`config.mk`:
```
export PLATFORM = asap7
export DESIGN_NAME = icache_refill_bridge
export DESIGN_NICKNAME = d
export VERILOG_FILES = /design/src/rtl/icache_pkg.sv /design/src/rtl/icache_refill_timer.sv /design/src/rtl/icache_refill_bridge.sv
export SDC_FILE = /design/constraint.sdc
export NUM_CORES = 1
export LEC_CHECK = 0
export BUFFER_PORTS_ARGS = -buffer_cell BUFx2_ASAP7_75t_R
export CORE_MARGIN = 0.5
export CORE_UTILIZATION = 55
export CORNER = WC
export DETAILED_ROUTE_END_ITERATION = 12
export PLACE_DENSITY = 0.82
export SKIP_CTS_REPAIR_TIMING = 1
export SLEW_MARGIN = 20
export SYNTH_ARGS = -nofsm -noshare
export SYNTH_HDL_FRONTEND = slang
export SYNTH_SLANG_ARGS = --single-unit
```
`constraint.sdc`:
```
# times in ps, capacitances in fF
create_clock -name clk -period 600 [get_ports clk]
set_input_delay 120 -clock clk [delete_from_list [all_inputs] [get_ports clk]]
set_output_delay 120 -clock clk [all_outputs]
set_load 2 [all_outputs]
```
`src/rtl/icache_pkg.sv`:
```
// Shared types and constants for the instruction-cache refill path.
package icache_pkg;

  localparam logic [2:0]  LINE_WORDS = 3'd4;
  localparam int          WORD_W     = 32;
  localparam int          LINE_W     = 128;
  localparam int          LINE_OFF_W = 4;
  localparam logic [31:0] NOP_INST   = 32'h0000_0013;

  typedef enum logic [1:0] {
    IDLE,
    FILL,
    RESP
  } refill_state_e;

  // Byte address of word idx within the line starting at base.
  function automatic logic [31:0] word_addr(input logic [31:0] base, input logic [2:0] idx);
    return base + {27'd0, idx, 2'b00};
  endfunction

endpackage

```
`src/rtl/icache_refill_timer.sv`:
```
// Idle watchdog for a line fill: counts cycles without bus progress and flags expiry.
module icache_refill_timer
  import icache_pkg::*;
#(
  parameter int unsigned TIMEOUT_CYCLES = 255
) (
  input  logic clk,
  input  logic rst_n,
  input  logic run,
  input  logic activity,
  output logic expired
);

  localparam logic [15:0] LIMIT = 16'(TIMEOUT_CYCLES);

  logic [15:0] idle_cnt;

  always_ff @(posedge clk or negedge rst_n) begin
    if (!rst_n) begin
      idle_cnt <= '0;
    end else if (!run || activity) begin
      idle_cnt <= '0;
    end else if (idle_cnt != 16'hFFFF) begin
      idle_cnt <= idle_cnt + 16'd1;
    end
  end

  assign expired = run && (idle_cnt >= LIMIT);

endmodule

```
`src/rtl/icache_refill_bridge.sv`:
```
// Refill engine: turns one 16-byte line miss into four pipelined 32-bit bus reads.
// Optional abort-on-stall watchdog compiled in with ICACHE_REFILL_TIMEOUT_EN.
module icache_refill_bridge
  import icache_pkg::*;
#(
  parameter int unsigned TIMEOUT_CYCLES = 255
) (
  input  logic          clk,
  input  logic          rst_n,
  input  logic          req_valid_i,
  input  logic [31:0]   req_addr_i,
  output logic          line_ready_o,
  output logic [127:0]  line_data_o,
  output logic          line_err_o,
  output logic          bus_req_o,
  output logic [31:0]   bus_addr_o,
  input  logic          bus_gnt_i,
  input  logic          bus_rvalid_i,
  input  logic [31:0]   bus_rdata_i
);

  refill_state_e state;
  logic [31:0]   base;
  logic [2:0]    issue_cnt;
  logic [2:0]    recv_cnt;
  logic [2:0]    issue_next;
  logic [2:0]    recv_next;
  logic          gnt_fire;
  logic          rvalid_fire;
  logic          abort;
  logic [31:0]   req_base;

  assign req_base    = {req_addr_i[31:LINE_OFF_W], {LINE_OFF_W{1'b0}}};
  assign gnt_fire    = (state == FILL) && bus_req_o && bus_gnt_i;
  // A response is only meaningful while a read is outstanding.
  assign rvalid_fire = (state == FILL) && bus_rvalid_i && (recv_cnt < issue_cnt);
  assign issue_next  = issue_cnt + {2'b00, gnt_fire};
  assign recv_next   = recv_cnt + {2'b00, rvalid_fire};

  always_ff @(posedge clk or negedge rst_n) begin
    if (!rst_n) begin
      state        <= IDLE;
      base         <= '0;
      issue_cnt    <= '0;
      recv_cnt     <= '0;
      line_data_o  <= '0;
      line_ready_o <= 1'b0;
      bus_req_o    <= 1'b0;
      bus_addr_o   <= '0;
    end else begin
      line_ready_o <= 1'b0;
      case (state)
        IDLE: begin
          if (req_valid_i) begin
            base        <= req_base;
            issue_cnt   <= '0;
            recv_cnt    <= '0;
            line_data_o <= '0;
            bus_req_o   <= 1'b1;
            bus_addr_o  <= req_base;
            state       <= FILL;
          end
        end
        FILL: begin
          issue_cnt <= issue_next;
          recv_cnt  <= recv_next;
          if (gnt_fire) begin
            bus_req_o <= (issue_next < LINE_WORDS);
            if (issue_next < LINE_WORDS) begin
              bus_addr_o <= word_addr(base, issue_next);
            end
          end
          if (rvalid_fire) begin
            line_data_o[{recv_cnt[1:0], 5'd0} +: WORD_W] <= bus_rdata_i;
          end
          if (recv_next == LINE_WORDS) begin
            line_ready_o <= 1'b1;
            state        <= RESP;
          end else if (abort) begin
            bus_req_o    <= 1'b0;
            line_data_o  <= {4{NOP_INST}};
            line_ready_o <= 1'b1;
            state        <= RESP;
          end
        end
        RESP: begin
          state <= IDLE;
        end
        default: begin
          state <= IDLE;
        end
      endcase
    end
  end

`ifdef ICACHE_REFILL_TIMEOUT_EN
  logic expired;

  icache_refill_timer #(
    .TIMEOUT_CYCLES(TIMEOUT_CYCLES)
  ) u_timer (
    .clk      (clk),
    .rst_n    (rst_n),
    .run      (state == FILL),
    .activity (gnt_fire || rvalid_fire),
    .expired  (expired)
  );

  // Progress in the expiry cycle wins, so no granted read is left dangling.
  assign abort = expired && !gnt_fire && !rvalid_fire;

  always_ff @(posedge clk or negedge rst_n) begin
    if (!rst_n) begin
      line_err_o <= 1'b0;
    end else begin
      line_err_o <= (state == FILL) && (recv_next != LINE_WORDS) && abort;
    end
  end
`else
  logic [31:0] unused_timeout;

  assign abort          = 1'b0;
  assign line_err_o     = 1'b0;
  assign unused_timeout = TIMEOUT_CYCLES;
`endif

  logic [LINE_OFF_W-1:0] unused_addr_off;
  assign unused_addr_off = req_addr_i[LINE_OFF_W-1:0];

endmodule

```
==> results of run 1 <==
sequential cells by signal (all words and copies together), names as in the netlist:
name / cells
issue_cnt: 3
recv_cnt: 3
line_data_o: 128
base: 28
bus_req_o: 1
line_ready_o: 1
bus_addr_o: 30
state: 2
path summary, 6_finish.rpt:
kind                                     to      startpoint  depth (start not counted)
min                                base[31]  req_addr_i[31]                          2
min in group asynchronous  line_data_o[111]           rst_n                          2
max in group asynchronous   line_data_o[55]           rst_n                          3
min reg2reg                        base[30]        base[30]                          1
max reg2reg                  bus_addr_o[25]        state[0]                         10
max                          bus_addr_o[25]        state[0]                         10
cells in the final DEF, fill, tap and decap left out, drive strengths merged, types with 8 or more instances in the layout:
master,count
BUF,269
DFFASRHQN,196
TIEHI,196
INV,192
AO32,130
AO21,51
NOR2,30
OR3,24
OA21,13
NAND2,13
OAI21,13
AND3,10
CKINVDC,9
OR2,8
per-layer routing:
layer / routed length (µm) / vias up / part of all wire (%)
M6: 0 / 0 / 0
M3: 1390 / 907 / 50
M2: 893 / 5170 / 32
M4: 383 / 141 / 14
M1: - / 3339 / -
M5: 107 / 0 / 3.9
M7: 0 / - / 0
kinds of logic (layout without fill, tap and decap cells):
kind of cell	after synthesis	count (layout)
AO/OA/AOI/OAI	237	237
buffers and inverters	375	470
XOR/XNOR	8	8
other	2	199
flip-flops	196	196
AND/OR/NAND/NOR	101	101
power breakdown:
part           switching [mW]  internal, mW
registers              0.0624         0.464
logic                   0.352         0.298
clock network           0.138         0.112
through the flow:
| stage | instances | instance area (µm²) | hold WS [ps] | setup slack [ps] | util, % |
|---|---|---|---|---|---|
| final | 1325 | 158 | 19.8 | 12.7 | 66.4 |
| after global routing | 1325 | 158 | 12.3 | 2.51 | 66.4 |
| after CTS | 1322 | 158 | 10.7 | 17.0 | 66.1 |
| after detailed placement | 1290 | 150 | 82.6 | 14.9 | 63.0 |
| after global placement | 1290 | 150 | 80.5 | 19.2 | 63.0 |
| after floorplan | 1116 | 142 | 78.2 | 53.2 | - |
cell type report:
cell class	instances	area [µm²]	area share (%)
Clock buffer	17	3.37	2.13
Clock inverter	15	3.94	2.48
Inverter	186	8.14	5.13
Multi-Input combinational cell	346	37.1	23.4
Sequential cell	196	74.3	46.9
Tap cell	114	3.32	2.10
Tie cell	199	8.70	5.49
Timing Repair Buffer	252	19.6	12.4
worst reg2reg max path, stage delays in order (launching register included):
cell and delay (ps):
DFFASRHQNx1 110, INVx1 46, AND2x2 45, BUFx6f 36
BUFx24 48, BUFx16f 80, AOI22x1 48, BUFx6f 49
AND3x1 33, AO221x1 46, INVx1 14
==> summary.json, run 1 <==
{
  "insertedDiodeCount": {"value": 0},
  "cp_top_family": {"value": "buffers and inverters"},
  "timing.critical_path.slowest_cell_delay": {"value": 110, "unit": "ps"},
  "post_synthesis_mean_instance_area": {"value": 0.145, "unit": "µm²"},
  "first_iter_violations": {"value": 445},
  "cts_inserted_buffers": {"value": 17},
  "postSynthCellCount": {"value": 919},
  "synthTopCellsByCount": {"value": "196 x DFFASRHQNx1, 186 x INVx1, 185 x BUFx2"},
  "detail_route.drc_violations": {"value": 0},
  "primary_flip_flop_cell_chosen_by_synthesis_mapping": {"value": "DFFASRHQNx1"},
  "wire_length_of_the_first_global_routing_pass": {"value": 4.35, "unit": "mm"},
  "grt-ovfl-total": {"value": 0},
  "fillCellCount": {"value": 1184},
  "synth_compound_gate_area_share": {"value": 19.9, "unit": "%"},
  "global_route.usage.total": {"value": 12.1, "unit": "%"},
  "first_global_vias": {"value": 8691},
  "synthDominantAreaCellType": {"value": "DFFASRHQNx1"},
  "placement_rows": {"value": 57},
  "clkLatencyLatePin": {"value": 129, "unit": "ps"},
  "num_vias": {"value": 9557},
  "place.port_buffers": {"value": 224},
  "synth_comb_area_leader": {"value": "compound AO/OA/AOI/OAI gates"},
  "synth_simple_gate_area_share": {"value": 6.83, "unit": "%"},
  "yosys.cell_types.count": {"value": 36},
  "ctsLongestPathBuffers": {"value": 2},
  "critical_path_arrival": {"value": 682, "unit": "ps"},
  "synth-seq-area-share": {"value": 55.6, "unit": "%"},
  "rsz_0062_raised_after_global_routing": {"value": "no"},
  "grt_util_m2": {"value": 28.7, "unit": "%"},
  "clk_transition_reported_paths": {"value": 31, "unit": "ps"},
  "finish_stage_setup_viols": {"value": 0},
  "post-route-min-period": {"value": 587, "unit": "ps"},
  "detailed_route_wire_length_per_cell": {"value": 2.09, "unit": "µm"},
  "clock-root-buffer": {"value": "BUFx4"},
  "synth_xor_area_share": {"value": 0.993, "unit": "%"},
  "place_congestion": {"value": 0.544},
  "synthAdderAreaFrac": {"value": 0, "unit": "%"},
  "p_leak": {"value": 1400, "unit": "nW"},
  "hold_viol_final": {"value": 0},
  "timing.max_cap.violations": {"value": 0},
  "power_per_cell_area": {"value": 9010, "unit": "mW/mm²"},
  "gr-max-usage-layer": {"value": "M2"},
  "timing.critical_path.from_type": {"value": "flop"},
  "dieHeight": {"value": 16.6, "unit": "µm"},
  "skew": {"value": 10.0, "unit": "ps"},
  "yosys_register_bits": {"value": 196},
  "crit_fanout": {"value": 71},
  "flow.area_growth_from_synthesis": {"value": 18.6, "unit": "%"},
  "total_power": {"value": 1.43, "unit": "mW"},
  "tritoncts_clock_tree": {"value": "done"},
  "drtAntennaViolNets": {"value": 0},
  "max_slew_margin": {"value": 30.0, "unit": "%"},
  "pin_count_of_the_biggest_net_entering_global_routing": {"value": 154},
  "layout_worst_path_cycle_share": {"value": 97.9, "unit": "%"},
  "via_per_inst": {"value": 7.21},
  "worstMarginPinSlew": {"value": 224, "unit": "ps"},
  "synth_most_common_cell": {"value": "DFFASRHQNx1"},
  "cp.required": {"value": 695, "unit": "ps"},
  "final_layout_size_suffix_gt1_share": {"value": 27.2, "unit": "%"},
  "final-max-slew-violation-count": {"value": 0},
  "routed_wire_length": {"value": 2.77, "unit": "mm"},
  "placeableCoreArea": {"value": 239, "unit": "µm²"},
  "initial_core_util": {"value": 56.0, "unit": "%"},
  "top_cell_type_s_share_of_synthesized_area": {"value": 55.6, "unit": "%"},
  "yosys_warnings": {"value": 1},
  "synthArstFlopShare": {"value": 100, "unit": "%"},
  "max_freq": {"value": 1700, "unit": "MHz"},
  "run_status": {"value": "completed"},
  "cts.htree.levels": {"value": 4},
  "reg2reg_slack": {"value": 13, "unit": "ps"},
  "clock_sinks": {"value": 196},
  "die-area": {"value": 275, "unit": "µm²"},
  "boundaryPins": {"value": 232},
  "cp.buffers_inverters": {"value": 6},
  "crit_chain": {"value": "INVx1, AND2x2, BUFx6f, BUFx24, BUFx16f, AOI22x1, BUFx6f, AND3x1, AO221x1, INVx1"},
  "post_synth_instance_area": {"value": 134, "unit": "µm²"},
  "ir_drop_worst_vdd": {"value": 3980, "unit": "µV"},
  "detail_route.first_pass.iterations": {"value": 4},
  "crit_path_top_delay_cell": {"value": "DFFASRHQNx1"},
  "timing_worst_setup_path_type": {"value": "reg -> reg"},
  "use_m4": {"value": 2.83, "unit": "%"},
  "totalNegativeSetupSlack": {"value": 0, "unit": "ps"},
  "largest_cells_by_area_after_synthesis": {"value": "DFFASRHQNx1 56%, AO32x1 11%, BUFx2 10%, INVx1 6.1%, AO21x1 3.3%"},
  "layout.nets": {"value": 1267},
  "globalRoutem3Util": {"value": 24.3, "unit": "%"},
  "class_of_the_tightest_hold_or_removal_check": {"value": "in -> reg"},
  "endpoint_kind": {"value": "flop"},
  "detailed_place_hpwl": {"value": 1.89, "unit": "mm"},
  "die_width": {"value": 16.6, "unit": "µm"}
}
Power figures use the tool's default switching activity.
==> run 2, diff against run 1 <==
- MAX_ROUTING_LAYER: default -> M5
==> summary.json, run 2 (synthesis results as in run 1) <==
{
  "tritoncts_clock_tree": {"value": "done"},
  "global_route.usage.total": {"value": 15.9, "unit": "%", "change": "+3.9 points"},
  "placeableCoreArea": {"value": 239, "unit": "µm²", "change": "unchanged"},
  "crit_path_top_delay_cell": {"value": "OR5x2"},
  "final_layout_size_suffix_gt1_share": {"value": 27.1, "unit": "%", "change": "-0.060 points"},
  "initial_core_util": {"value": 56.0, "unit": "%", "change": "unchanged"},
  "flow.area_growth_from_synthesis": {"value": 18.2, "unit": "%"},
  "ir_drop_worst_vdd": {"value": 3530, "unit": "µV", "change": "-11%"},
  "via_per_inst": {"value": 7.23, "change": "+0.31%"},
  "netSwitchingPower": {"value": 552, "unit": "µW", "change": "about the same"},
  "dr_wl_m4": {"value": 390, "unit": "µm", "change": "+1.8%"},
  "p_leak": {"value": 1400, "unit": "nW", "change": "-0.43%"},
  "detailed_place_hpwl": {"value": 1.89, "unit": "mm", "change": "about the same"},
  "commonest_non_fill_non_tap_cell_in_the_layout": {"value": "BUFx2"},
  "clock-root-buffer": {"value": "BUFx4"},
  "layout.nets": {"value": 1266, "change": "-0.079%"},
  "place.port_buffers": {"value": 224, "change": "unchanged"},
  "placement_rows": {"value": 57, "change": "unchanged"},
  "timing_worst_setup_path_type": {"value": "reg -> reg"},
  "share_of_power_burned_in_registers": {"value": 37.0, "unit": "%", "change": "about the same"},
  "final-max-slew-violation-count": {"value": 0, "change": "unchanged"},
  "first_global_vias": {"value": 8705, "change": "+0.16%"},
  "die-area": {"value": 275, "unit": "µm²", "change": "unchanged"},
  "power_per_cell_area": {"value": 9010, "unit": "mW/mm²", "change": "about the same"},
  "layout_worst_path_cycle_share": {"value": 94.1, "unit": "%", "change": "-3.8 points"},
  "wire_length_of_the_first_global_routing_pass": {"value": 4.41, "unit": "mm", "change": "+1.2%"},
  "crit-reg2reg-launch": {"value": "issue_cnt[1]"},
  "insertedDiodeCount": {"value": 0, "change": "unchanged"},
  "detailed_route_wire_length_per_cell": {"value": 2.11, "unit": "µm", "change": "+1.1%"},
  "p_sw_share": {"value": 38.8, "unit": "%", "change": "+0.088 points"},
  "m3RoutedLength": {"value": 1.43, "unit": "mm", "change": "+3.0%"},
  "drtAntennaViolNets": {"value": 0, "change": "unchanged"},
  "largest_registers": {"value": "line_data_o: 128 flops, bus_addr_o: 30 flops, base: 28 flops"},
  "run_status": {"value": "completed"},
  "route.layer.m2.wl": {"value": 876, "unit": "µm", "change": "-1.9%"},
  "cp.required": {"value": 695, "unit": "ps", "change": "about the same"},
  "clk_transition_reported_paths": {"value": 32, "unit": "ps", "change": "about the same"},
  "clkLatencyLatePin": {"value": 129, "unit": "ps", "change": "about the same"},
  "first_iter_violations": {"value": 276, "change": "-38%"},
  "hold_viol_final": {"value": 0, "change": "unchanged"},
  "skew": {"value": 10.4, "unit": "ps", "change": "+0.401 ps"},
  "max_slew_margin": {"value": 34.5, "unit": "%", "change": "+4.5 points"},
  "totalNegativeSetupSlack": {"value": 0, "unit": "ps", "change": "unchanged"},
  "detail_route.first_pass.iterations": {"value": 4, "change": "unchanged"},
  "worstMarginPinSlew": {"value": 210, "unit": "ps", "change": "-14.3 ps"},
  "hp-start": {"value": "req_addr_i[21]"},
  "crit_fanout": {"value": 13, "change": "-82%"},
  "boundaryPins": {"value": 232, "change": "unchanged"},
  "cts.htree.levels": {"value": 4, "change": "unchanged"},
  "largest_register_ff_count": {"value": 128, "change": "unchanged"},
  "final_critical_path_setup_slack": {"value": 35.2, "unit": "ps", "change": "+22.6 ps"},
  "critical_path_arrival": {"value": 659, "unit": "ps", "change": "-23 ps"},
  "timing.critical_path.mode_cell": {"value": "BUFx2"},
  "timing.critical_path.slowest_cell_delay": {"value": 108, "unit": "ps", "change": "-2 ps"},
  "total_power": {"value": 1.42, "unit": "mW", "change": "-0.25%"},
  "post-route-min-period": {"value": 565, "unit": "ps", "change": "-22.6 ps"},
  "detail_route.drc_violations": {"value": 0, "change": "unchanged"},
  "top_register": {"value": "line_data_o"},
  "comb_power_share": {"value": 45.5, "unit": "%", "change": "about the same"},
  "clockPowerShare": {"value": 17.5, "unit": "%", "change": "about the same"},
  "class_of_the_tightest_hold_or_removal_check": {"value": "in -> reg"},
  "clock_sinks": {"value": 196, "change": "unchanged"},
  "commonest_non_fill_non_tap_cells_in_the_layout": {"value": "235 x BUFx2, 196 x DFFASRHQNx1, 196 x TIEHIx1"},
  "timing.critical_path.from_type": {"value": "flop"},
  "crit_chain": {"value": "OR2x2, OR5x2, XNOR2x1, BUFx2, AOI22x1, BUFx2, AND3x1, AO221x1, INVx1"},
  "place_congestion": {"value": 0.598, "change": "+10%"},
  "endpoint_kind": {"value": "flop"},
  "num_vias": {"value": 9579, "change": "+0.23%"},
  "ctsLongestPathBuffers": {"value": 2, "change": "unchanged"},
  "timing.max_cap.violations": {"value": 0, "change": "unchanged"},
  "p_int": {"value": 871, "unit": "µW", "change": "-0.39%"},
  "cts_inserted_buffers": {"value": 17, "change": "unchanged"},
  "finish_stage_setup_viols": {"value": 0, "change": "unchanged"},
  "dieHeight": {"value": 16.6, "unit": "µm", "change": "unchanged"},
  "die_width": {"value": 16.6, "unit": "µm", "change": "unchanged"},
  "dp_worst_setup_slack": {"value": 0.431, "unit": "ps", "change": "-14.5 ps"},
  "grt-ovfl-total": {"value": 0, "change": "unchanged"},
  "rsz_0062_raised_after_global_routing": {"value": "no"},
  "max_freq": {"value": 1770, "unit": "MHz", "change": "+4.0%"},
  "timing.critical_path.from": {"value": "issue_cnt[1]"},
  "pin_count_of_the_biggest_net_entering_global_routing": {"value": 154, "change": "unchanged"},
  "routed_wire_length": {"value": 2.80, "unit": "mm", "change": "+0.98%"}
}
run 2: cell count changes in the layout (fill, tap and decap cells not counted), sizes merged:
cell     before  now
BUF         269  268
INV         192  193
CKINVDC       9    8
run 2: per-stage QoR:
stage	hold slack, ps	instances	area (µm²)	utilization [%]
detailed placement	82.8	1289	150	63.0
floorplan	78.2	1116	142	-
global placement	81.4	1289	150	63.0
CTS	13.0	1321	157	65.9
global route	13.3	1324	158	66.2
finish	19.4	1324	158	66.2
run 2: final cells by class:
class	count	area (µm²)
clock buffers	17	3.37
inverters	186	8.14
well taps	114	3.32
multi-input cells	346	37.1
tie cells	199	8.70
flip-flops and latches	196	74.3
clock inverters	15	3.70
repair buffers	251	19.4
fillers	1155	80.5
run 2: worst paths after layout:
path / slack (ps) / depth (start not counted) / to
min in group asynchronous: 30 / 2 / line_data_o[113]
hold reg to reg: 82 / 1 / base[30]
setup reg to reg: 35 / 9 / bus_addr_o[25]
setup / recovery: 35 / 9 / bus_addr_o[25]
hold / removal: 19 / 2 / base[21]
max in group asynchronous: 369 / 3 / line_data_o[24]
run 2: per-layer routing:
layer | part of all wire, % | track usage [%]
M7 | 0 | -
M6 | 0 | -
M5 | 3.6 | 3.35
M4 | 14 | 3.28
M3 | 51 | 24.8
M2 | 31 | 28.9
run 2: critical path: cells and delay by family, from the launching register on:
kind / cells / cell delay, ps
buffers and inverters: 3 / 138
AND/OR/NAND/NOR: 3 / 192
flip-flops: 1 / 95
AO/OA/AOI/OAI: 2 / 76
XOR/XNOR: 1 / 29
run 2: power by group through the flow:
stage	clock (mW)	combinational (mW)	sequential, mW
2_1_floorplan	0	0.565	0.527
3_3_place_gp	0	0.627	0.531
3_5_place_dp	0	0.636	0.533
4_1_cts	0.252	0.638	0.527
5_1_grt	0.260	0.678	0.533
6_report	0.249	0.648	0.526
==> run 3, diff against run 2 <==
- CORE_UTILIZATION: 55 -> 57
- CTS_BUF_LIST: default -> BUFx8_ASAP7_75t_R
- CTS_CLUSTER_DIAMETER: default -> 15
- PLACE_DENSITY: 0.82 -> 0.84
==> summary.json, run 3 (synthesis results as in run 1) <==
{
  "run_status": {"value": "completed"},
  "place_congestion": {"value": 0.606, "change": "+1.3%"},
  "skew": {"value": 8.28, "unit": "ps", "change": "-2.15 ps"},
  "first_iter_violations": {"value": 347, "change": "+26%"},
  "ir_drop_worst_vdd": {"value": 3420, "unit": "µV", "change": "-3.2%"},
  "timing.critical_path.from_type": {"value": "flop"},
  "timing_worst_setup_path_type": {"value": "reg -> reg"},
  "class_of_the_tightest_hold_or_removal_check": {"value": "in -> async"},
  "fillCellCount": {"value": 1161, "change": "+0.52%"},
  "numPlacedInstances": {"value": 1291, "change": "+0.16%"},
  "flow.area_growth_from_synthesis": {"value": 17.9, "unit": "%"},
  "worst_setup_path_endpoint": {"value": "line_data_o[55]"},
  "initial_core_util": {"value": 58.0, "unit": "%", "change": "+2.0 points"},
  "cts_inserted_buffers": {"value": 17, "change": "unchanged"},
  "timing.max_cap.violations": {"value": 0, "change": "unchanged"},
  "finish_stage_setup_viols": {"value": 0, "change": "unchanged"},
  "final_layout_size_suffix_gt1_share": {"value": 27.3, "unit": "%", "change": "+0.18 points"},
  "totalNegativeSetupSlack": {"value": 0, "unit": "ps", "change": "unchanged"},
  "critical_path_arrival": {"value": 631, "unit": "ps", "change": "-29 ps"},
  "grt-ovfl-total": {"value": 0, "change": "unchanged"},
  "place.port_buffers": {"value": 224, "change": "unchanged"},
  "crit-reg2reg-launch": {"value": "state[0]"},
  "p_leak": {"value": 1400, "unit": "nW", "change": "about the same"},
  "die_width": {"value": 16.3, "unit": "µm", "change": "-1.7%"},
  "dieHeight": {"value": 16.3, "unit": "µm", "change": "-1.7%"},
  "detailed_place_hpwl": {"value": 2.00, "unit": "mm", "change": "+5.8%"},
  "crit_path_top_delay_cell": {"value": "DFFASRHQNx1"},
  "layout.nets": {"value": 1269, "change": "+0.24%"},
  "endpoint_kind": {"value": "flop"},
  "timing.critical_path.from": {"value": "state[0]"},
  "largest_register_ff_count": {"value": 128, "change": "unchanged"},
  "via_per_inst": {"value": 7.28, "change": "+0.57%"},
  "drtAntennaViolNets": {"value": 0, "change": "unchanged"},
  "detail_route.drc_violations": {"value": 0, "change": "unchanged"},
  "detail_route.first_pass.iterations": {"value": 4, "change": "unchanged"},
  "final-max-slew-violation-count": {"value": 0, "change": "unchanged"},
  "num_vias": {"value": 9641, "change": "+0.65%"},
  "reg2reg_slack": {"value": 32, "unit": "ps", "change": "-3 ps"},
  "dr_wl_m4": {"value": 449, "unit": "µm", "change": "+15%"},
  "final-instance-count-excl-fill": {"value": 1325, "change": "+0.076%"},
  "insertedDiodeCount": {"value": 0, "change": "unchanged"},
  "clk_transition_reported_paths": {"value": 34, "unit": "ps", "change": "+2 ps"},
  "rsz_0062_raised_after_global_routing": {"value": "no"},
  "power_per_cell_area": {"value": 8930, "unit": "mW/mm²", "change": "-0.93%"},
  "route.layer.m2.wl": {"value": 850, "unit": "µm", "change": "-3.0%"},
  "top_register": {"value": "line_data_o"},
  "boundaryPins": {"value": 232, "change": "unchanged"},
  "clock_sinks": {"value": 196, "change": "unchanged"},
  "largest_registers": {"value": "line_data_o: 128 flops, bus_addr_o: 30 flops, base: 28 flops"},
  "clock-root-buffer": {"value": "BUFx8"},
  "placeableCoreArea": {"value": 230, "unit": "µm²", "change": "-3.5%"},
  "clkLatencyLatePin": {"value": 95, "unit": "ps", "change": "-35 ps"},
  "post-route-min-period": {"value": 568, "unit": "ps", "change": "+2.97 ps"},
  "top_layer": {"value": "M5"},
  "routed_wire_length": {"value": 2.85, "unit": "mm", "change": "+1.9%"},
  "cp.required": {"value": 663, "unit": "ps", "change": "-32 ps"},
  "first_global_vias": {"value": 8603, "change": "-1.2%"},
  "layout_worst_path_cycle_share": {"value": 94.6, "unit": "%", "change": "+0.49 points"},
  "placement_rows": {"value": 56, "change": "-1.8%"},
  "commonest_non_fill_non_tap_cell_in_the_layout": {"value": "BUFx2"},
  "area_of_the_multi_input_gates": {"value": 37.1, "unit": "µm²", "change": "unchanged"},
  "worstMarginPinSlew": {"value": 185, "unit": "ps", "change": "-24.7 ps"},
  "global_route.usage.total": {"value": 16.8, "unit": "%", "change": "+0.86 points"},
  "detailed_route_wire_length_per_cell": {"value": 2.15, "unit": "µm", "change": "+1.9%"},
  "die-area": {"value": 266, "unit": "µm²", "change": "-3.3%"},
  "commonest_non_fill_non_tap_cells_in_the_layout": {"value": "234 x BUFx2, 196 x DFFASRHQNx1, 196 x TIEHIx1"},
  "cts.htree.levels": {"value": 4, "change": "unchanged"},
  "area.sequential": {"value": 74.3, "unit": "µm²", "change": "unchanged"},
  "total_power": {"value": 1.41, "unit": "mW", "change": "-1.2%"},
  "crit_fanout": {"value": 65, "change": "+52"},
  "ctsLongestPathBuffers": {"value": 2, "change": "unchanged"},
  "pin_count_of_the_biggest_net_entering_global_routing": {"value": 90, "change": "-42%"},
  "wire_length_of_the_first_global_routing_pass": {"value": 4.39, "unit": "mm", "change": "-0.34%"},
  "hold_viol_final": {"value": 0, "change": "unchanged"},
  "crit_chain": {"value": "INVx1, AND2x2, BUFx4, BUFx3, BUFx10, BUFx10, AO32x1"},
  "max_freq": {"value": 1760, "unit": "MHz", "change": "-0.52%"},
  "timing.critical_path.slowest_cell_delay": {"value": 112, "unit": "ps", "change": "+3 ps"},
  "reg2regPathDepth": {"value": 7, "change": "-2"},
  "tritoncts_clock_tree": {"value": "done"},
  "max_slew_margin": {"value": 42.2, "unit": "%", "change": "+7.7 points"},
  "regToRegEndpoint": {"value": "line_data_o[55]"},
  "timing.critical_path.mode_cell": {"value": "BUFx10"},
  "m3RoutedLength": {"value": 1.46, "unit": "mm", "change": "+2.2%"}
}
run 3: changes by cell type in the layout (fill, tap and decap cells not counted), sizes merged:
| cell | change |
|---|---|
| BUF | +3 |
| CKINVDC | -1 |
| INV | +1 |
run 3: routing by layer:
| layer | global-route usage, % | up-vias |
|---|---|---|
| M5 | 2.86 | 0 |
| M3 | 26.7 | 958 |
| M2 | 30.0 | 5195 |
| M7 | - | - |
| M4 | 4.05 | 143 |
| M1 | - | 3345 |
| M6 | - | 0 |
run 3: critical path, delay by kind of cell, from the launching register on:
family | cells | cell delay, ps
AO/OA/AOI/OAI | 1 | 41
flip-flops | 1 | 112
AND/OR/NAND/NOR | 1 | 35
buffers and inverters | 5 | 333
run 3: final cells by class:
type	instances	share of cell area, %
multi-input cells	346	23.5
clock inverters	15	2.24
clock buffers	17	1.89
repair buffers	254	12.5
well taps	112	2.07
inverters	186	5.16
flip-flops and latches	196	47.1
tie cells	199	5.52
run 3: how the worst min path moves through the flow:
stage / cells after the start / endpoint / slack [ps]
after floorplan: 1 / base[30] / 78
after global placement: 1 / base[30] / 81
after detailed placement: 1 / base[30] / 82
after CTS: 1 / base[31] / 48
after global routing: 1 / bus_addr_o[22] / 43
final: 1 / bus_addr_o[22] / 42
run 3: metrics by stage:
step / hold slack [ps] / instance area [µm²] / setup slack [ps] / util, %
detailed placement: 81.6 / 151 / 22.9 / 65.4
CTS: 47.6 / 157 / 36.7 / 68.3
floorplan: 78.2 / 142 / 53.2 / -
global placement: 80.6 / 151 / 26.9 / 65.4
global route: 43.3 / 158 / 12.6 / 68.5
finish: 41.6 / 158 / 32.3 / 68.5
run 3: where the power goes:
group	internal [mW]	total (mW)	leakage (nW)	switching, mW
sequential	0.463	0.526	425	0.0623
combinational	0.295	0.651	871	0.355
clock	0.0963	0.230	99.9	0.134
total	0.855	1.41	1400	0.551
